==> src/rtl/systolic_pe_ws.sv <==
// systolic_pe_ws: weight-stationary signed MAC PE with double-buffered weight and 1/2-stage MAC pipeline.
// Define PE_SAT_EN to clamp MAC overflow to the ACC_W signed range instead of wrapping.
module systolic_pe_ws #(
   parameter int A_W   = 8,
   parameter int W_W   = 8,
   parameter int ACC_W = 24,
   parameter int PIPE  = 1
) (
   input  logic                    clk,
   input  logic                    rst,
   input  logic                    i_w_vld,
   input  logic signed [W_W-1:0]   i_w,
   output logic                    o_w_vld,
   output logic signed [W_W-1:0]   o_w,
   input  logic                    i_swap,
   output logic                    o_swap,
   input  logic                    i_act_vld,
   input  logic signed [A_W-1:0]   i_act,
   output logic                    o_act_vld,
   output logic signed [A_W-1:0]   o_act,
   input  logic                    i_psum_vld,
   input  logic signed [ACC_W-1:0] i_psum,
   output logic                    o_psum_vld,
   output logic signed [ACC_W-1:0] o_psum
);
   logic signed [W_W-1:0]       shadow, active;
   logic signed [A_W+W_W-1:0]   full;
   logic signed [ACC_W-1:0]     prod, addend;
   logic                        vld;

   function automatic logic signed [ACC_W-1:0] add(input logic signed [ACC_W-1:0] a,
                                                   input logic signed [ACC_W-1:0] b);
      logic signed [ACC_W-1:0] s;
      s = a + b;
`ifdef PE_SAT_EN
      // a bypass adds zero, so it can never trip the clamp
      if (a[ACC_W-1] == b[ACC_W-1] && s[ACC_W-1] != a[ACC_W-1])
         s = a[ACC_W-1] ? {1'b1, {(ACC_W-1){1'b0}}} : {1'b0, {(ACC_W-1){1'b1}}};
`endif
      return s;
   endfunction

   assign full = (A_W+W_W)'(i_act) * (A_W+W_W)'(active);

   always_comb begin
      prod   = i_act_vld ? ACC_W'(full) : '0;
      addend = (i_act_vld && !i_psum_vld) ? '0 : i_psum;
      vld    = i_act_vld | i_psum_vld;
   end

   always_ff @(posedge clk or posedge rst)
      if (rst) begin
         shadow    <= '0;
         active    <= '0;
         o_w       <= '0;
         o_w_vld   <= 1'b0;
         o_swap    <= 1'b0;
         o_act     <= '0;
         o_act_vld <= 1'b0;
      end else begin
         o_w_vld   <= i_w_vld;
         o_swap    <= i_swap;
         o_act     <= i_act;
         o_act_vld <= i_act_vld;
         if (i_w_vld) begin
            shadow <= i_w;
            o_w    <= shadow;
         end
         if (i_swap) active <= shadow;
      end

   generate
      if (PIPE == 2) begin : g_pipe2
         logic signed [ACC_W-1:0] p_r, a_r;
         logic                    v_r;
         always_ff @(posedge clk or posedge rst)
            if (rst) begin
               p_r        <= '0;
               a_r        <= '0;
               v_r        <= 1'b0;
               o_psum     <= '0;
               o_psum_vld <= 1'b0;
            end else begin
               v_r        <= vld;
               o_psum_vld <= v_r;
               if (vld) begin
                  p_r <= prod;
                  a_r <= addend;
               end
               if (v_r) o_psum <= add(a_r, p_r);
            end
      end else begin : g_pipe1
         always_ff @(posedge clk or posedge rst)
            if (rst) begin
               o_psum     <= '0;
               o_psum_vld <= 1'b0;
            end else begin
               o_psum_vld <= vld;
               if (vld) o_psum <= add(addend, prod);
            end
      end
   endgenerate
endmodule

==> config.mk <==
export PLATFORM = asap7
export DESIGN_NAME = systolic_pe_ws
export DESIGN_NICKNAME = d
export VERILOG_FILES = /design/src/rtl/systolic_pe_ws.sv
export SDC_FILE = /design/constraint.sdc
export NUM_CORES = 1
export LEC_CHECK = 0
export BUFFER_PORTS_ARGS = -buffer_cell BUFx4_ASAP7_75t_R
export CELL_PAD_IN_SITES_DETAIL_PLACEMENT = 1
export CELL_PAD_IN_SITES_GLOBAL_PLACEMENT = 1
export CORE_ASPECT_RATIO = 1.25
export CORE_MARGIN = 1
export CORE_UTILIZATION = 40
export CORNER = TC
export DETAILED_ROUTE_END_ITERATION = 6
export PLACE_DENSITY_LB_ADDON = 0.1
export SLEW_MARGIN = 40
export SYNTH_ARGS = -nofsm -noshare
export SYNTH_HDL_FRONTEND = slang
export SYNTH_SLANG_ARGS = --single-unit
==> constraint.sdc <==
# times in ps, capacitances in fF
create_clock -name clk -period 1270 [get_ports clk]
set_clock_uncertainty 20 [all_clocks]
set_input_delay 127 -clock clk [delete_from_list [all_inputs] [get_ports clk]]
set_output_delay 127 -clock clk [all_outputs]
set_load 2 [all_outputs]
==> asap7_excerpts/config.mk <==
# Some lines of asap7/config.mk
# The design's config.mk overrides what is set with ?=.
export DONT_USE_CELLS          = *x1p*_ASAP7* *xp*_ASAP7*
export DONT_USE_CELLS          += SDF* ICG*
export IO_PLACER_H             ?= M4
export IO_PLACER_V             ?= M5
export MIN_ROUTING_LAYER       ?= M2
export MIN_CLK_ROUTING_LAYER   ?= M4
export MAX_ROUTING_LAYER       ?= M7
==> asap7_excerpts/tech.lef <==
# Some lines of asap7/lef/asap7_tech_1x_201209.lef
LAYER M2
  TYPE ROUTING ;
  DIRECTION HORIZONTAL ;
  WIDTH 0.018 ;
  PITCH 0.045 0.036 ;
END M2
LAYER M3
  TYPE ROUTING ;
  DIRECTION VERTICAL ;
  PITCH 0.036 ;
  WIDTH 0.018 ;
END M3
LAYER M4
  TYPE ROUTING ;
  DIRECTION HORIZONTAL ;
  PITCH 0.048 ;
  WIDTH 0.024 ;
END M4
LAYER M5
  TYPE ROUTING ;
  DIRECTION VERTICAL ;
  PITCH 0.048 ;
  WIDTH 0.024 ;
END M5
LAYER M6
  TYPE ROUTING ;
  DIRECTION HORIZONTAL ;
  PITCH 0.064 ;
  WIDTH 0.032 ;
END M6
LAYER M7
  TYPE ROUTING ;
  DIRECTION VERTICAL ;
  PITCH 0.064 ;
  WIDTH 0.032 ;
  TYPE ROUTING ;
  DIRECTION VERTICAL ;
END M7
# Some lines of asap7/lef/asap7sc7p5t_28_R_1x_220121a.lef
SITE asap7sc7p5t
  CLASS CORE ;
  SIZE 0.054 BY 0.270 ;
END asap7sc7p5t
==> asap7_excerpts/setRC.tcl <==
# Some lines of asap7/setRC.tcl
# kohm/um and fF/um, for estimates until the routed wires are extracted.
set_layer_rc -layer M2 -resistance 4.62311E-02 -capacitance 1.84542E-01
set_layer_rc -layer M3 -resistance 3.63251E-02 -capacitance 1.53955E-01
set_layer_rc -layer M4 -resistance 2.03083E-02 -capacitance 1.89434E-01
set_layer_rc -layer M5 -resistance 1.93005E-02 -capacitance 1.71593E-01
set_layer_rc -layer M6 -resistance 1.18619E-02 -capacitance 1.76146E-01
set_layer_rc -layer M7 -resistance 1.25311E-02 -capacitance 1.47030E-01
set_wire_rc -signal -resistance 3.23151E-02 -capacitance 1.73323E-01
set_wire_rc -clock -resistance 5.13971E-02 -capacitance 1.44549E-01
==> asap7_excerpts/cells.lib <==
/* Excerpt of the cell library that the flow read, with its values unchanged. Cells: for some kinds
   of gate, the type with the most instances after synthesis of the first run. It also covers part
   of the worst setup path after synthesis of the first run. Some of that path's arcs have their
   delay table, with only the index points near the path's slews and loads. Of an arc's conditions,
   only those that set its delay on the path are kept. Further tables are examples, with their first
   few index points only. All files have the units and conditions of the first. Everything else is
   left out. */
/* asap7/lib/NLDM/asap7sc7p5t_AO_RVT_TT_nldm_211120.lib.gz */
library (asap7sc7p5t_AO_RVT_TT_nldm_211120) {
  delay_model : table_lookup;
  capacitive_load_unit (1,ff);
  leakage_power_unit : "1pW";
  time_unit : "1ps";
  voltage_unit : "1V";
  input_threshold_pct_fall : 50;
  input_threshold_pct_rise : 50;
  nom_temperature : 25;
  nom_voltage : 0.7;
  output_threshold_pct_fall : 50;
  output_threshold_pct_rise : 50;
  slew_lower_threshold_pct_fall : 10;
  slew_lower_threshold_pct_rise : 10;
  slew_upper_threshold_pct_fall : 90;
  slew_upper_threshold_pct_rise : 90;
  operating_conditions (PVT_0P7V_25C) {
    process : 1;
    temperature : 25;
    voltage : 0.7;
  }
  lu_table_template (delay_template_7x7_x1) {
    variable_1 : input_net_transition;
    variable_2 : total_output_net_capacitance;
  }
  cell (AO21x1_ASAP7_75t_R) {
    area : 0.08748;
    pin (Y) {
      direction : output;
      function : "(A1 * A2) + (B)";
      timing () {
        related_pin : "B";
        timing_sense : positive_unate;
        timing_type : combinational;
        when : "(!A1 * A2)";
        cell_fall (delay_template_7x7_x1) {
          index_1 ("5, 10");
          index_2 ("0.72, 1.44, 2.88");
          values ( \
            "20.81, 23.8612, 29.1279", \
            "22.0584, 25.1099, 30.3734" \
          );
        }
      }
    }
    pin (A1) {
      direction : input;
      capacitance : 0.556025;
    }
    pin (A2) {
      direction : input;
      capacitance : 0.57002;
    }
    pin (B) {
      direction : input;
      capacitance : 0.570737;
    }
  }
}
/* asap7/lib/NLDM/asap7sc7p5t_INVBUF_RVT_TT_nldm_220122.lib.gz */
library (asap7sc7p5t_INVBUF_RVT_TT_nldm_211120) {
  cell (INVx1_ASAP7_75t_R) {
    area : 0.04374;
    leakage_power () {
      value : 51.1588;
    }
    pin (Y) {
      direction : output;
      function : "!A";
    }
    pin (A) {
      direction : input;
      capacitance : 0.619928;
    }
  }
}
/* asap7/lib/NLDM/asap7sc7p5t_OA_RVT_TT_nldm_211120.lib.gz */
library (asap7sc7p5t_OA_RVT_TT_nldm_211120) {
  lu_table_template (delay_template_7x7_x1) {
    variable_1 : input_net_transition;
    variable_2 : total_output_net_capacitance;
  }
  cell (OA211x2_ASAP7_75t_R) {
    area : 0.11664;
    pin (Y) {
      direction : output;
      function : "(A1 * B * C) + (A2 * B * C)";
      timing () {
        related_pin : "C";
        timing_sense : positive_unate;
        timing_type : combinational;
        when : "(A1 * A2 * B)";
        cell_fall (delay_template_7x7_x1) {
          index_1 ("5, 10, 20");
          index_2 ("1.44, 2.88");
          values ( \
            "37.0058, 41.0607", \
            "38.6479, 42.7264", \
            "42.104, 46.1781" \
          );
        }
      }
    }
    pin (A1) {
      direction : input;
      capacitance : 0.488092;
    }
    pin (A2) {
      direction : input;
      capacitance : 0.516908;
    }
    pin (B) {
      direction : input;
      capacitance : 0.393812;
    }
    pin (C) {
      direction : input;
      capacitance : 0.404454;
    }
  }
}
/* asap7/lib/NLDM/asap7sc7p5t_SIMPLE_RVT_TT_nldm_211120.lib.gz */
library (asap7sc7p5t_SIMPLE_RVT_TT_nldm_211120) {
  lu_table_template (delay_template_7x7_x1) {
    variable_1 : input_net_transition;
    variable_2 : total_output_net_capacitance;
  }
  power_lut_template (power_template_7x7_x1) {
    variable_1 : input_transition_time;
    variable_2 : total_output_net_capacitance;
  }
  cell (AND2x2_ASAP7_75t_R) {
    area : 0.08748;
    leakage_power () {
      value : 149.786;
    }
    pin (Y) {
      direction : output;
      function : "(A * B)";
      internal_power () {
        related_pin : "B";
        rise_power (power_template_7x7_x1) {
          index_1 ("5, 10, 20");
          index_2 ("1.44, 2.88");
          values ( \
            "0.175097, 0.183024", \
            "0.171715, 0.179555", \
            "0.165623, 0.170173" \
          );
        }
      }
    }
    pin (A) {
      direction : input;
      capacitance : 0.483326;
    }
    pin (B) {
      direction : input;
      capacitance : 0.526322;
    }
  }
  cell (AND3x1_ASAP7_75t_R) {
    area : 0.08748;
    pin (Y) {
      direction : output;
      function : "(A * B * C)";
      timing () {
        related_pin : "C";
        timing_sense : positive_unate;
        timing_type : combinational;
        cell_fall (delay_template_7x7_x1) {
          index_1 ("5, 10, 20");
          index_2 ("1.44, 2.88, 5.76");
          values ( \
            "17.9227, 22.8361, 32.3047", \
            "19.7513, 24.6789, 34.1354", \
            "23.1757, 28.1149, 37.596" \
          );
        }
      }
    }
    pin (A) {
      direction : input;
      capacitance : 0.589755;
    }
    pin (B) {
      direction : input;
      capacitance : 0.553015;
    }
    pin (C) {
      direction : input;
      capacitance : 0.55229;
    }
  }
  cell (FAx1_ASAP7_75t_R) {
    area : 0.20412;
    pin (CON) {
      direction : output;
      function : "(!A * !B) + (!A * !CI) + (!B * !CI)";
    }
    pin (SN) {
      direction : output;
      function : "(A * B * !CI) + (A * !B * CI) + (!A * B * CI) + (!A * !B * !CI)";
      timing () {
        related_pin : "CI";
        timing_sense : positive_unate;
        timing_type : combinational;
        when : "(!A * B)";
        cell_fall (delay_template_7x7_x1) {
          index_1 ("5, 10, 20, 40");
          index_2 ("1.44, 2.88");
          values ( \
            "50.4959, 77.5302", \
            "51.8179, 79.0035", \
            "54.6979, 82.2491", \
            "60.9557, 88.4718" \
          );
        }
      }
    }
    pin (A) {
      direction : input;
      capacitance : 1.82696;
    }
    pin (B) {
      direction : input;
      capacitance : 1.99671;
    }
    pin (CI) {
      direction : input;
      capacitance : 1.49446;
    }
  }
  cell (NAND2x1_ASAP7_75t_R) {
    area : 0.08748;
    leakage_power () {
      value : 91.2355;
    }
    pin (Y) {
      direction : output;
      function : "(!A) + (!B)";
      internal_power () {
        related_pin : "B";
        rise_power (power_template_7x7_x1) {
          index_1 ("5, 10");
          index_2 ("0.72, 1.44, 2.88");
          values ( \
            "0.193895, 0.201608, 0.207855", \
            "0.186267, 0.19231, 0.1993" \
          );
        }
      }
    }
    pin (A) {
      direction : input;
      capacitance : 0.990183;
    }
    pin (B) {
      direction : input;
      capacitance : 0.990331;
    }
  }
  cell (OR3x1_ASAP7_75t_R) {
    area : 0.08748;
    pin (Y) {
      direction : output;
      function : "(A) + (B) + (C)";
      timing () {
        related_pin : "B";
        timing_sense : positive_unate;
        timing_type : combinational;
        cell_fall (delay_template_7x7_x1) {
          index_1 ("10, 20");
          index_2 ("0.72, 1.44, 2.88");
          values ( \
            "28.5706, 32.1562, 38.094", \
            "30.9661, 34.5532, 40.4876" \
          );
        }
      }
    }
    pin (A) {
      direction : input;
      capacitance : 0.591509;
    }
    pin (B) {
      direction : input;
      capacitance : 0.553062;
    }
    pin (C) {
      direction : input;
      capacitance : 0.553348;
    }
  }
  cell (XOR2x2_ASAP7_75t_R) {
    area : 0.16038;
    pin (Y) {
      direction : output;
      function : "(A * !B) + (!A * B)";
      timing () {
        related_pin : "B";
        timing_sense : negative_unate;
        timing_type : combinational;
        when : "A";
        cell_rise (delay_template_7x7_x1) {
          index_1 ("40, 80");
          index_2 ("1.44, 2.88");
          values ( \
            "43.6157, 47.4716", \
            "52.0016, 55.7896" \
          );
        }
      }
    }
    pin (A) {
      direction : input;
      capacitance : 0.920837;
    }
    pin (B) {
      direction : input;
      capacitance : 0.972031;
    }
  }
}
Word level (Yosys, flattened, before mapping)
Index checks and enable logic that the tools add are counted.

cells by class
  add/sub/neg operators = 1
  $mul = 1
  multiplexer cells = 2
  bitwise logic cells = 1
  reductions and logical operators = 2

operators by type and width
  kind                        count
  two-way mux 24 bit          2
  adder 24 bit                1
  multiplier 8 x 8 -> 16 bit  1
  logical AND 1 bit           1
  zero test 1 bit             1
  OR 1 bit                    1

storage, ports and cells
  register bits after elaboration = 60
  input port bits = 46
  output and inout port bits = 44
  word-level logic and storage cells = 16

Depth between registers and ports, before layout
Gate-level depths: netlist of the first run.

  depth in word-level cells = 4
  mapped depth = 32
  mapped depth without buffers = 26

Worst setup path before layout of the first run
No wires, ideal clock.

  kind = input-to-reg
  start point = input i_act[4]
  end point = register o_psum[16]
  data arrival time = 958.2 ps
  data required time = 1,241.5 ps
  slack = 283.3 ps
  cell stages on the path = 26
  buffers on the path = 2
  cells stage by stage = BUFx2 -> AND2x2 -> XNOR2x2 -> FAx1 -> XOR2x2 -> FAx1 -> NOR2x1 -> NAND2x1 -> FAx1 -> AND2x2 -> MAJx2 -> AO21x1 -> AO221x1 -> BUFx2 -> FAx1 -> INVx1 -> MAJx2 -> OA21x2 -> AND3x1 -> OAI22x1 -> AOI211x1 -> OA31x2 -> OA21x2 -> MAJx2 -> OR3x1 -> OA211x2

between the ends
  word-level cells in the longest chain between the ends = 3

RTL lines
  item                        RTL line  source
  start: declaration          18        input logic signed [A_W-1:0] i_act,
  multiplier 8 x 8 -> 16 bit  43        assign full = (A_W+W_W)'(i_act) * (A_W+W_W)'(active);
  two-way mux 24 bit          46        prod = i_act_vld ? ACC_W'(full) : '0;
  adder 24 bit                34        s = a + b;
  end signal: assignment      99        if (vld) o_psum <= add(addend, prod);
  end: declaration            24        output logic signed [ACC_W-1:0] o_psum

Every way passes these cells.
A chain may end at the register's enable or synchronous reset.

Worst setup path after layout of the first run
  start point = register active[0]
  end point = register o_psum[16]

between the ends
  word-level cells in the longest chain between the ends = 3

RTL lines
  item                        RTL line  source
  start: declaration          26        logic signed [W_W-1:0] shadow, active;
  start signal: assignment    69        if (i_swap) active <= shadow;
  multiplier 8 x 8 -> 16 bit  43
  two-way mux 24 bit          46
  adder 24 bit                34

Every way passes these cells.

Use of the excerpt's cells after synthesis of the first run
instances and area
  cell              count  area of all instances (um^2)
  INVx1             123    5.380
  AND2x2            83     7.261
  NAND2x1           71     6.211
  FAx1              51     10.410
  AND3x1            29     2.537
  AO21x1            29     2.537
  OA211x2           16     1.866
  OR3x1             15     1.312
  XOR2x2            12     1.925
  other types (39)  341    56.323
  total             770    95.761

Slew, load and delay along the worst setup path after synthesis of the first run
No wires, ideal clock.

launch
  kind = input-to-reg
  arrival at the input port = 127.0 ps

arcs
  cell              pins       edge in and out  input transition (ps)  output load (fF)  arc delay (ps)  arrival at the output (ps)
  BUFx2             A -> Y     rise -> rise     0.0                    6.73              26.7            153.7
  AND2x2            B -> Y     rise -> rise     33.1                   0.94              26.2            179.8
  XNOR2x2           B -> Y     rise -> fall     10.4                   1.49              35.8            215.7
  FAx1              CI -> SN   fall -> fall     12.2                   1.98              62.7            278.3
  XOR2x2            B -> Y     fall -> rise     48.1                   1.49              45.4            323.8
  FAx1              CI -> SN   rise -> rise     13.9                   2.55              69.6            393.3
  NOR2x1            B -> Y     rise -> fall     81.2                   4.40              42.5            435.8
  NAND2x1           A -> Y     fall -> rise     47.3                   2.38              31.8            467.6
  FAx1              A -> SN    rise -> fall     35.5                   1.06              52.6            520.2
  AND2x2            B -> Y     fall -> fall     44.8                   2.09              33.4            553.6
  MAJx2             C -> Y     fall -> fall     13.1                   0.57              27.5            581.0
  AO21x1            B -> Y     fall -> fall     9.5                    0.48              20.9            601.9
  [... 2 more ...]  -          -                -                      -                 -               -
  FAx1              CI -> CON  fall -> rise     13.6                   0.62              20.3            672.8
  INVx1             A -> Y     rise -> fall     33.3                   1.57              16.9            689.7
  MAJx2             A -> Y     fall -> fall     18.5                   1.60              30.4            720.1
  OA21x2            A2 -> Y    fall -> fall     12.8                   0.54              23.8            743.9
  AND3x1            C -> Y     fall -> fall     8.4                    1.55              19.5            763.4
  OAI22x1           B1 -> Y    fall -> rise     13.6                   1.92              19.2            782.6
  AOI211x1          C -> Y     rise -> fall     29.4                   1.06              15.6            798.2
  OA31x2            A3 -> Y    fall -> fall     27.8                   2.37              32.1            830.3
  OA21x2            A2 -> Y    fall -> fall     16.6                   2.06              28.7            859.0
  MAJx2             C -> Y     fall -> fall     13.4                   3.28              34.1            893.1
  OR3x1             B -> Y     fall -> fall     18.5                   0.40              29.0            922.1
  OA211x2           C -> Y     fall -> fall     9.9                    0.56              36.1            958.2

at the end point
  data arrival time = 958.2 ps
  data required time = 1,241.5 ps
  slack = 283.3 ps

==> implementation parameters, run 1 <==
Parameter                              Value

Clock tree
  CTS H-tree lvls ... 3
  Clock buffers created by TritonCTS ... 9
  Hold Buf Count CTS ... 0
  CTS tree ... done
  Post-CTS Setup Bufs ... 0
  Clock sink total ... 60
  Gates resized, CTS repair ... 0
  Worst skew pair latency ... between 60 and 70 ps
  Largest buffer count on any clock path ... 2
  Root Buffer ... BUFx4
  Register clock-pin slew on the reported worst setup and hold paths ... ~22 ps

Final layout
  Share of layout cells above drive strength 1 ... 40.93%
  Area growth from synthesis to final layout ... 15.93%
  Multi-input combinational cell area ... 64.25 µm²
  Share of the core filled with cells ... around 47%
  Antenna cells ... 0
  Count of filler cells inserted in the layout ... about 1600
  Area occupied by registers ... about 23 µm²
  Number of nets in the final layout ... between 900 and 1000

Pwr
  IR drop worst, VDD ... 2.425 mV
  Net load switching power ... about 350 µW
  Fraction of power spent switching nets ... 45.51%
  Internal power of the cells ... between 400 and 500 µW
  Pwr Density ... ~6900 nW/µm²
  Sequential share of power ... 10.1%
  Share of power burned in the clock network ... between 6 and 7%
  Relative contribution of combinational cells to total power ... between 80 and 90%
  Leakage power total ... 76.87 nW

Synthesis
  Synth async-reset ratio ... between 90% and 100%
  Library cells used by synthesis ... 48
  Number of instances in the synthesized netlist ... 770
  Warnings, synthesis ... 1
  Register area share after synthesis ... between 20% and 30%
  Post-synthesis instance area ... ~96 µm²
  Ys flop type ... DFFASRHQNx1
  Average size of a mapped cell ... 0.1244 µm²
  Register bit total from synthesis ... 60

Placed design
  DP Worst Slack ... between 200 and 250 ps
  Count of input and output buffers ... just under 90
  Routability congestion estimate ... ~0.53
  HPWL after detailed placement ... ~1600 µm

Global route
  Global-route wire length before repair ... ~3200 µm
  GRT Resource Usage Total ... 8.199%
  Via count of the first global-routing pass ... around 6900
  Largest net degree at the start of global routing ... ~60
  Grt ovf ... 0

Worst setup path
  Kind of critical path ... reg2reg
  Endpoint of the most critical register-to-register path ... o_psum[16]
  Delay of the slowest critical-path stage ... ~110 ps
  Critical Path, Cell by Cell ... NOR2x1 > AND3x1 > FAx1 > XOR2x2 > FAx1 > NOR2x1 > NAND2x1 > FAx1 > AND2x2 > MAJx2 > AO21x1 > AO221x1 > FAx1 > INVx1 > MAJx2 > OA21x2 > AND3x1 > OAI22x1 > AOI211x1 > OA31x2 > OA21x2 > MAJx2 > OR3x1 > OA211x2
  Kind of end point of the critical path ... flip-flop
  Critical Path Slowest Stage Cell ... DFFASRHQNx1
  Cell occurring most often along the worst timing path ... FAx1
  Worst reg2reg path startpoint ... active[0]
  Type of element launching the critical path ... flip-flop
  Data arrival time of the worst path ... 1041 ps
  Data required, critical path ... 1309 ps
  Reg2Reg Depth ... 24
  Reg2reg setup slack ... 268 ps
  Critical path fanouts, max ... 8

Run
  Maxcap violations ... 0

STA
  Final worst setup slack ... about 270 ps
  Worst slew margin ... 46.17%
  Slew at the pin closest to its max-slew limit ... ~170 ps
  Total of endpoints with negative setup slack in the final report ... 0
  Ratio of final minimum period to clock period ... just under 80%
  Min Tclk post-route ... 1002 ps
  Setup tns final ... 0 ps
  Achievable clock frequency ... ~1000 MHz
  Hold violation total from the final report ... 0
  Number of pins with negative max-slew slack in the final report ... 0
  Setup repair after global routing missed its margin ... no

Die
  Die area ... roughly 310 µm²
  Initial standard-cell utilization of the core ... 40.88%
  Standard-cell row count ... 63
  # IOs ... 90
  Chip Height ... 19.30 µm
  DIE WIDTH ... roughly 16 µm
  Total core area ... roughly 230 µm²

Routing
  Average via count per standard cell ... around 6.4
  DRC violations left ... 0
  Per-cell routed wire length ... 1.906 µm
  Routed via count ... 6606
  Detailed-route wire length ... about 2000 µm
  Violation count after the first detailed-route iteration ... 168
  Post-DRT Antenna Nets ... 0
  Number of iterations in the first detailed-routing pass ... 4

Outcome
  Result of the run ... finished clean

Hold path
  Worst hold stages ... 1
  Startpoint of the worst hold path ... o_psum[0]
  Tightest Hold Check Type ... reg2reg
  Endpoint of the worst hold path ... o_psum[0]
-- critical path, delay by kind of cell, from the launching register on --
| kind | cells | cell delay (ps) |
|---|---|---|
| buffers and inverters | 1 | 19 |
| AOI/OAI and AO/OA | 8 | 226 |
| adders and majority gates | 7 | 320 |
| DFF | 1 | 105 |
| xor gates and xnor gates | 1 | 50 |
| and+or+nand+nor | 7 | 253 |
-- area by class of cell --
class	count	share of cell area [%]
timing repair buffer	93	8.918
multi-input combinational	547	57.88
tap	126	3.310
tie	60	2.364
inverter	128	5.253
clock inverter	2	0.1445
sequential	60	20.49
clock buffer	14	1.642
-- cells in the final DEF (no fill, tap or decap), types with 4 or more instances in the layout --
cell type	netlist	final
BUFx8	0	4
AOI21x1	15	15
XNOR2x2	40	40
INVx1	123	121
XNOR2x1	4	4
AO31x2	5	5
XOR2x2	12	12
INVx3	3	4
AO32x1	4	4
AND3x1	29	29
AO21x1	29	29
OA22x2	5	5
OA211x2	16	16
FAx1	51	51
BUFx4	0	98
MAJx2	10	10
OA31x2	4	4
AND2x2	83	83
OAI21x1	9	9
OAI22x1	4	4
TIEHIx1	1	60
NAND2x1	71	71
OR2x2	14	14
AND4x1	10	10
OR4x1	6	6
OR3x1	15	15
DFFASRHQNx1	60	60
NOR2x1	29	29
OA21x2	55	55
-- power groups by stage --
stage	registers (mW)	logic [mW]	clock network (mW)
after floorplan	0.0776	0.578	0
after global placement	0.0790	0.637	0
after detailed placement	0.0793	0.644	0
after CTS	0.0778	0.645	0.0503
after global routing	0.0783	0.675	0.0519
final	0.0776	0.640	0.0488
-- worst max path at each step --
stage	startpoint	to
3_3_place_gp	i_act[4]	o_psum[16]
3_5_place_dp	i_act[4]	o_psum[16]
4_1_cts	active[0]	o_psum[16]
5_1_grt	active[0]	o_psum[16]
6_report	active[0]	o_psum[16]
2_1_floorplan	i_act[4]	o_psum[16]
-- kinds of logic after synthesis --
kind of cell,count (synthesis),synth area share (%)
AO/OA/AOI/OAI,161,19.96
XOR/XNOR,56,9.440
adder cells (fa/ha/maj),61,12.24
buffers and inverters,162,9.105
flip-flops,60,23.75
other,1,0.04568
AND/OR/NAND/NOR,269,25.46
-- cells in the mapped netlist (6+ instances only) --
| master | instances | area [µm²] |
|---|---|---|
| OA21x2 | 55 | 5.613 |
| OAI21x1 | 9 | 1.050 |
| BUFx2 | 24 | 1.750 |
| AND2x2 | 83 | 7.261 |
| DFFASRHQNx1 | 60 | 22.74 |
| FAx1 | 51 | 10.41 |
| AND4x1 | 10 | 1.021 |
| OR2x2 | 14 | 1.225 |
| NOR2x1 | 29 | 2.537 |
| INVx1 | 123 | 5.380 |
| OR3x1 | 15 | 1.312 |
| OR4x1 | 6 | 0.6124 |
| AOI21x1 | 15 | 1.750 |
| MAJx2 | 10 | 1.312 |
| OA211x2 | 16 | 1.866 |
| NAND2x1 | 71 | 6.211 |
| XNOR2x2 | 40 | 6.415 |
| AND3x1 | 29 | 2.537 |
| XOR2x2 | 12 | 1.925 |
| AO21x1 | 29 | 2.537 |
-- routing by layer --
layer | up-vias | wire length (µm) | part of all wire (%) | track usage [%]
M3 | 216 | 1120 | 57 | 19.31
M6 | 0 | 0 | 0 | 0
M7 | - | 0 | 0 | 0
M4 | 57 | 90 | 4.6 | 1.879
M5 | 0 | 63 | 3.2 | 2.351
M1 | 2578 | - | - | -
M2 | 3755 | 688 | 35 | 15.80
-- registers in the layout (all words and copies together) (netlist names) --
name	cells
active	8
o_act	8
o_act_vld	1
o_psum	24
o_psum_vld	1
o_swap	1
o_w	8
o_w_vld	1
shadow	8
-- through the flow --
step / cell area (µm²) / std cells / power (mW) / hold slack [ps]
finish: 111.0 / 1030 / 0.7665 / 36.06
global route: 111.0 / 1030 / 0.8051 / 37.49
CTS: 110.4 / 1028 / 0.7734 / 36.44
detailed placement: 108.4 / 1012 / 0.7235 / 36.94
global placement: 108.4 / 1012 / 0.7159 / 36.28
floorplan: 98.34 / 829 / 0.6554 / 35.05
Note: power is estimated with default switching activity, not from simulation.
==> run 2, diff against run 1 <==
--- a/config.mk
+++ b/config.mk
@@ -5,6 +5,7 @@
 export SDC_FILE = /design/constraint.sdc
 export NUM_CORES = 1
 export LEC_CHECK = 0
+export ABC_AREA = 1
 export BUFFER_PORTS_ARGS = -buffer_cell BUFx4_ASAP7_75t_R
 export CELL_PAD_IN_SITES_DETAIL_PLACEMENT = 1
 export CELL_PAD_IN_SITES_GLOBAL_PLACEMENT = 1
==> constraint.sdc (replaced) <==
# times in ps, capacitances in fF
create_clock -name clk -period 880 [get_ports clk]
set_clock_uncertainty 20 [all_clocks]
set_input_delay 88 -clock clk [delete_from_list [all_inputs] [get_ports clk]]
set_output_delay 88 -clock clk [all_outputs]
set_load 2 [all_outputs]
==> implementation parameters, run 2 <==
Parameter                              Value

Placed design
  HPWL after detailed placement ... between 1500 and 2000 µm
  Routability congestion estimate ... 0.5432
  Count of input and output buffers ... 89
  Post-detailed-placement cell area ... roughly 110 µm²

Clock tree
  Clock buffers created by TritonCTS ... 9
  Worst skew pair latency ... approximately 65 ps
  Root Buffer ... BUFx4
  CTS H-tree lvls ... 3
  Register clock-pin slew on the reported worst setup and hold paths ... approximately 24 ps
  Clock sink total ... 60
  Largest buffer count on any clock path ... 2
  CTS tree ... done

Synthesis
  Ys flop type ... DFFASRHQNx1
  Register area share after synthesis ... 23.54%
  Post-synthesis instance area ... ~97 µm²
  Average size of a mapped cell ... approximately 0.11 µm²
  Cell taking the most area after synthesis ... DFFASRHQNx1
  Warnings, synthesis ... 1
  Count leader, synth ... INVx1
  Number of instances in the synthesized netlist ... around 840
  Synth async-reset ratio ... 100.0%
  Library cells used by synthesis ... 34
  Top post-synthesis cells by area ... DFFASRHQNx1, NOR2x1, FAx1
  Top cell types by occurrence after synthesis ... INVx1, NOR2x1, NAND2x1
  Register bit total from synthesis ... 60
  Fraction of synthesized cell area taken by the top area cell type ... between 20% and 30%

Final layout
  Multi-input combinational cell area ... between 60 and 70 µm²
  Largest register FFs ... 24
  Highest-count cells in the layout ignoring fill and taps ... INVx1, NOR2x1, BUFx4, NAND2x1
  Area occupied by registers ... 22.74 µm²
  Number of nets in the final layout ... 1108
  Count of filler cells inserted in the layout ... ~1800
  Share of layout cells above drive strength 1 ... about 25%
  Leading cell type in the layout, fill and taps excluded ... INVx1
  Fin area ... 115.3 µm²
  Biggest register ... o_psum
  Antenna cells ... 0
  Area growth from synthesis to final layout ... 19.38%

Routing
  Detailed-route wire length ... about 1800 µm
  Routed via count ... between 6000 and 7000
  Per-cell routed wire length ... roughly 1.6 µm
  DRC violations left ... 0
  Post-DRT Antenna Nets ... 0
  Number of iterations in the first detailed-routing pass ... 4
  Violation count after the first detailed-route iteration ... 112
  Average via count per standard cell ... between 5 and 6

Die
  Total core area ... about 240 µm²
  Chip Height ... roughly 19 µm
  Die area ... 308.1 µm²
  Initial standard-cell utilization of the core ... approximately two fifths
  # IOs ... 90
  DIE WIDTH ... 15.90 µm
  Standard-cell row count ... between 60 and 70

STA
  Worst slew margin ... a little over half
  Setup tns final ... 0 ps
  Min Tclk post-route ... approximately 840 ps
  Worst hold slack across all endpoints ... between 10 and 15 ps
  Slew at the pin closest to its max-slew limit ... 147.9 ps
  Setup repair after global routing missed its margin ... no
  Hold violation total from the final report ... 0
  Number of pins with negative max-slew slack in the final report ... 0
  Total of endpoints with negative setup slack in the final report ... 0
  Achievable clock frequency ... between 1000 and 1500 MHz
  Ratio of final minimum period to clock period ... between 90% and 100%

Global route
  Global-route wire length before repair ... about 3100 µm
  Grt ovf ... 0
  GRT Resource Usage Total ... around 7.9%
  Via count of the first global-routing pass ... 6756
  Largest net degree at the start of global routing ... 61

Worst setup path
  Reg2Reg Depth ... 26
  Termination of the worst setup path ... o_psum[17]
  Reg2reg setup slack ... about 45 ps
  Critical path fanouts, max ... 4
  Kind of critical path ... reg2reg
  Data arrival time of the worst path ... roughly 860 ps
  Endpoint of the most critical register-to-register path ... o_psum[17]
  Data required, critical path ... around 910 ps
  Worst reg2reg path startpoint ... active[4]
  Worst setup path start ... active[4]
  Type of element launching the critical path ... flip-flop
  Kind of end point of the critical path ... flip-flop

Pwr
  IR drop worst, VDD ... around 1.5 mV
  Pwr Density ... about 6400 nW/µm²
  Leakage power total ... between 70 and 80 nW

Run
  Maxcap violations ... 0

Hold path
  Worst hold stages ... 1
  Tightest Hold Check Type ... in2reg

Outcome
  Result of the run ... finished clean
==> run 2: changes by cell type after synthesis, moves of 29 or more <==
cell and change:
XNOR2x2 -33, AOI21x1 +35, AND2x2 -37, NOR2x1 +103, INVx1 +77, OAI21x1 +40
OA21x2 -45, XOR2x2 +29
==> run 2: worst min path at each step <==
stage	to	startpoint	slack [ps]
after floorplan	o_psum[17]	o_psum[17]	35
after global placement	o_psum[17]	o_psum[17]	39
after detailed placement	o_psum[17]	o_psum[17]	38
after CTS	o_act[5]	i_act[5]	8
after global routing	o_act[5]	i_act[5]	5
final	o_act[5]	i_act[5]	11
==> run 2: timing repair <==
item | in CTS | in global routing
resized for setup | 0 | 0
hold buffers | 0 | 0
endpoints found under the setup margin | 0 | 7
setup buffers | 0 | 7
==> run 2: through the flow <==
stage               worst slack, ps  std cells  util (%)  total power, mW
finish                        44.62       1144     48.28           0.7407
global route                  2.317       1144     48.28           0.7815
CTS                           29.20       1135     47.73           0.7469
detailed placement           -14.08       1119     46.92           0.6768
global placement             -6.563       1119     46.92           0.6720
floorplan                     25.66        903         -           0.5990
==> run 2: layout make-up <==
class	count	area share, %
Tie cell	60	2.276
Multi-Input combinational cell	552	54.29
Inverter	208	8.028
Sequential cell	60	19.72
Clock buffer	14	1.542
Timing Repair Buffer	120	10.78
Clock inverter	2	0.1264
Tap cell	128	3.236
==> run 2: cell families after synthesis <==
family,after synthesis,share of synthesized area (%)
flops,60,23.54
simple gates,280,26.59
other cells,1,0.04528
compound gates,170,18.97
buf+inv,231,11.61
xor+xnor,50,8.331
fa+ha+maj,52,10.91
==> run 2: critical path: stages (launching register included) <==
cell and delay [ps]:
DFFASRHQNx1 82, INVx1 36, NAND2x1 18, FAx1 63, XOR2x2 50, FAx1 39, INVx1 19, FAx1 73
XNOR2x2 51, INVx1 11, NAND2x1 11, AO21x1 31, OA21x2 30, INVx1 10, AO21x1 24, NAND2x1 15
AOI21x1 19, INVx1 20, OAI21x1 14, AOI21x1 26, XOR2x2 46, NOR2x1 16, AND2x2 25, NAND2x1 14
AND3x1 28, OAI21x1 12, OAI21x1 12
==> run 2: where the power goes <==
part / internal [mW] / switching [mW]
sequential: 0.0971 / 0.00855
combinational: 0.248 / 0.317
clock: 0.0383 / 0.0320
==> run 2: per-layer routing <==
metal | wire (µm) | share of wire [%] | track usage (%) | vias up
M1 | - | - | - | 2684
M3 | 1029 | 56 | 18.19 | 179
M2 | 649 | 35 | 15.49 | 3635
M6 | 0 | 0 | 0 | 0
M7 | 0 | 0 | 0 | -
M4 | 102 | 5.5 | 2.152 | 58
M5 | 61 | 3.3 | 2.140 | 0
==> run 3, diff against run 2 <==
--- a/config.mk
+++ b/config.mk
@@ -14,7 +14,7 @@
 export CORE_UTILIZATION = 40
 export CORNER = TC
 export DETAILED_ROUTE_END_ITERATION = 6
-export PLACE_DENSITY_LB_ADDON = 0.1
+export PLACE_DENSITY = 0.82
 export SLEW_MARGIN = 40
 export SYNTH_ARGS = -nofsm -noshare
 export SYNTH_HDL_FRONTEND = slang
==> implementation parameters, run 3 (synthesis gave the netlist of run 2 again) <==
Parameter                              Value

Outcome
  Result of the run ... finished clean

Pwr
  IR drop worst, VDD ... approximately 1.7 mV
  Total power consumption of the routed design ... between 700 and 800 µW
  Pwr Density ... approximately 6400 nW/µm²
  Leakage power total ... slightly below 80 nW

Die
  Initial standard-cell utilization of the core ... 40.44%
  DIE WIDTH ... between 15 and 20 µm
  Total core area ... between 200 and 250 µm²
  # IOs ... 90
  Standard-cell row count ... between 60 and 70
  Chip Height ... ~19 µm
  Die area ... slightly above 300 µm²

Final layout
  Number of nets in the final layout ... around 1100
  Antenna cells ... 0
  Biggest register ... o_psum
  Share of layout cells above drive strength 1 ... around a quarter
  Highest-count cells in the layout ignoring fill and taps ... INVx1, NOR2x1, BUFx4, NAND2x1
  Leading cell type in the layout, fill and taps excluded ... INVx1
  Final Non-Filler Cells ... about 1100
  Area growth from synthesis to final layout ... 18.68%
  Largest register FFs ... 24

Clock tree
  Clock buffers created by TritonCTS ... 9
  CTS H-tree lvls ... 3
  Clock sink total ... 60
  CTS tree ... done
  Root Buffer ... BUFx4
  Register clock-pin slew on the reported worst setup and hold paths ... around 24 ps
  Worst skew pair latency ... approximately 65 ps
  Largest buffer count on any clock path ... 2

Worst setup path
  Type of element launching the critical path ... flip-flop
  Delay of the slowest critical-path stage ... 84 ps
  Endpoint of the most critical register-to-register path ... o_psum[17]
  Logic depth of the worst path, buffers included ... 27
  Reg2reg setup slack ... about 42 ps
  Cell occurring most often along the worst timing path ... INVx1
  Critical Path Slowest Stage Cell ... DFFASRHQNx1
  Critical path fanouts, max ... 5
  Reg2Reg Depth ... 27
  Critical path buffer and inverter count ... 6
  Termination of the worst setup path ... o_psum[17]
  Critical path's top delay family ... compound AO/OA/AOI/OAI gates
  Worst reg2reg path startpoint ... active[4]
  Kind of end point of the critical path ... flip-flop
  Worst setup path start ... active[4]
  Data required, critical path ... 904 ps
  Data arrival time of the worst path ... between 800 and 900 ps
  Kind of critical path ... reg2reg

STA
  Worst hold slack across all endpoints ... 9.299 ps
  Hold violation total from the final report ... 0
  Setup repair after global routing missed its margin ... no
  Final worst setup slack ... between 40 and 50 ps
  Achievable clock frequency ... ~1200 MHz
  Ratio of final minimum period to clock period ... between 90% and 100%
  Min Tclk post-route ... roughly 840 ps
  Total of endpoints with negative setup slack in the final report ... 0
  Slew at the pin closest to its max-slew limit ... around 150 ps
  Number of pins with negative max-slew slack in the final report ... 0
  Worst slew margin ... 53.45%

Routing
  Average via count per standard cell ... between 5 and 6
  Detailed-route wire length ... about 1800 µm
  Routed via count ... 6571
  Post-DRT Antenna Nets ... 0
  Per-cell routed wire length ... about 1.6 µm
  Number of iterations in the first detailed-routing pass ... 4
  DRC violations left ... 0
  Violation count after the first detailed-route iteration ... 70

Global route
  Grt ovf ... 0
  Largest net degree at the start of global routing ... 61
  Via count of the first global-routing pass ... slightly below 7000
  GRT Resource Usage Total ... under 10%
  Global-route wire length before repair ... ~3000 µm

Placed design
  Cell count after placement ... around 1100
  Count of input and output buffers ... 89
  Routability congestion estimate ... about 0.56
  HPWL after detailed placement ... approximately 1600 µm
  DP Worst Slack ... -13.78 ps

Run
  Maxcap violations ... 0

Hold path
  Tightest Hold Check Type ... in2reg
run 3: changes by cell type in the layout (fill, tap and decap cells not counted):
cell	before	now
BUFx3	26	21
BUFx10	3	1
INVx4	0	2
INVx5	0	2
BUFx2	1	0
BUFx8	1	0
INVx3	4	3
INVx6	0	1
run 3: through the flow:
stage | util [%] | setup TNS, ps | cell area, µm²
2_1_floorplan | - | 0 | 99.19
3_3_place_gp | 46.75 | 0 | 111.7
3_5_place_dp | 46.75 | -76.42 | 111.7
4_1_cts | 47.46 | 0 | 113.4
5_1_grt | 48.00 | 0 | 114.7
6_report | 48.00 | 0 | 114.7
run 3: timing repair:
action,in CTS,in global routing
resized for setup,0,0
setup endpoints to repair,0,5
hold buffers,0,0
setup buffers,0,6
run 3: layout make-up:
type / count / area (µm²)
Sequential cell: 60 / 22.74
Clock buffer: 10 / 1.123
Multi-Input combinational cell: 552 / 62.61
Tap cell: 128 / 3.732
Fill cell: 1714 / 124.2
Timing Repair Buffer: 115 / 12.00
Clock inverter: 6 / 0.5686
Tie cell: 60 / 2.624
Inverter: 208 / 9.258
run 3: power by group:
part / total (mW) / leakage (nW) / internal [mW] / switching, mW
clock network: 0.0618 / 2.07 / 0.0268 / 0.0350
registers: 0.105 / 10.5 / 0.0970 / 0.00818
logic: 0.565 / 65.9 / 0.248 / 0.317
total: 0.732 / 78.4 / 0.372 / 0.360
run 3: layer usage:
| layer | share of wire [%] | GRT usage [%] | routed length (µm) | vias to the layer above |
|---|---|---|---|---|
| M7 | 0 | 0 | 0 | - |
| M6 | 0 | 0 | 0 | 0 |
| M5 | 3.7 | 2.287 | 66 | 0 |
| M4 | 5.4 | 2.074 | 96 | 65 |
| M3 | 56 | 17.17 | 995 | 195 |
| M2 | 35 | 14.50 | 627 | 3635 |
| M1 | - | - | - | 2676 |
run 3: worst min path at each step:
| stage | slack (ps) | to | startpoint | depth (start not counted) |
|---|---|---|---|---|
| after CTS | 7 | o_act[5] | i_act[5] | 1 |
| after floorplan | 35 | o_psum[17] | o_psum[17] | 1 |
| after global placement | 37 | o_psum[17] | o_psum[17] | 1 |
| after detailed placement | 37 | o_psum[17] | o_psum[17] | 1 |
| after global routing | 4 | o_act[5] | i_act[5] | 1 |
| final | 9 | o_act[5] | i_act[5] | 1 |
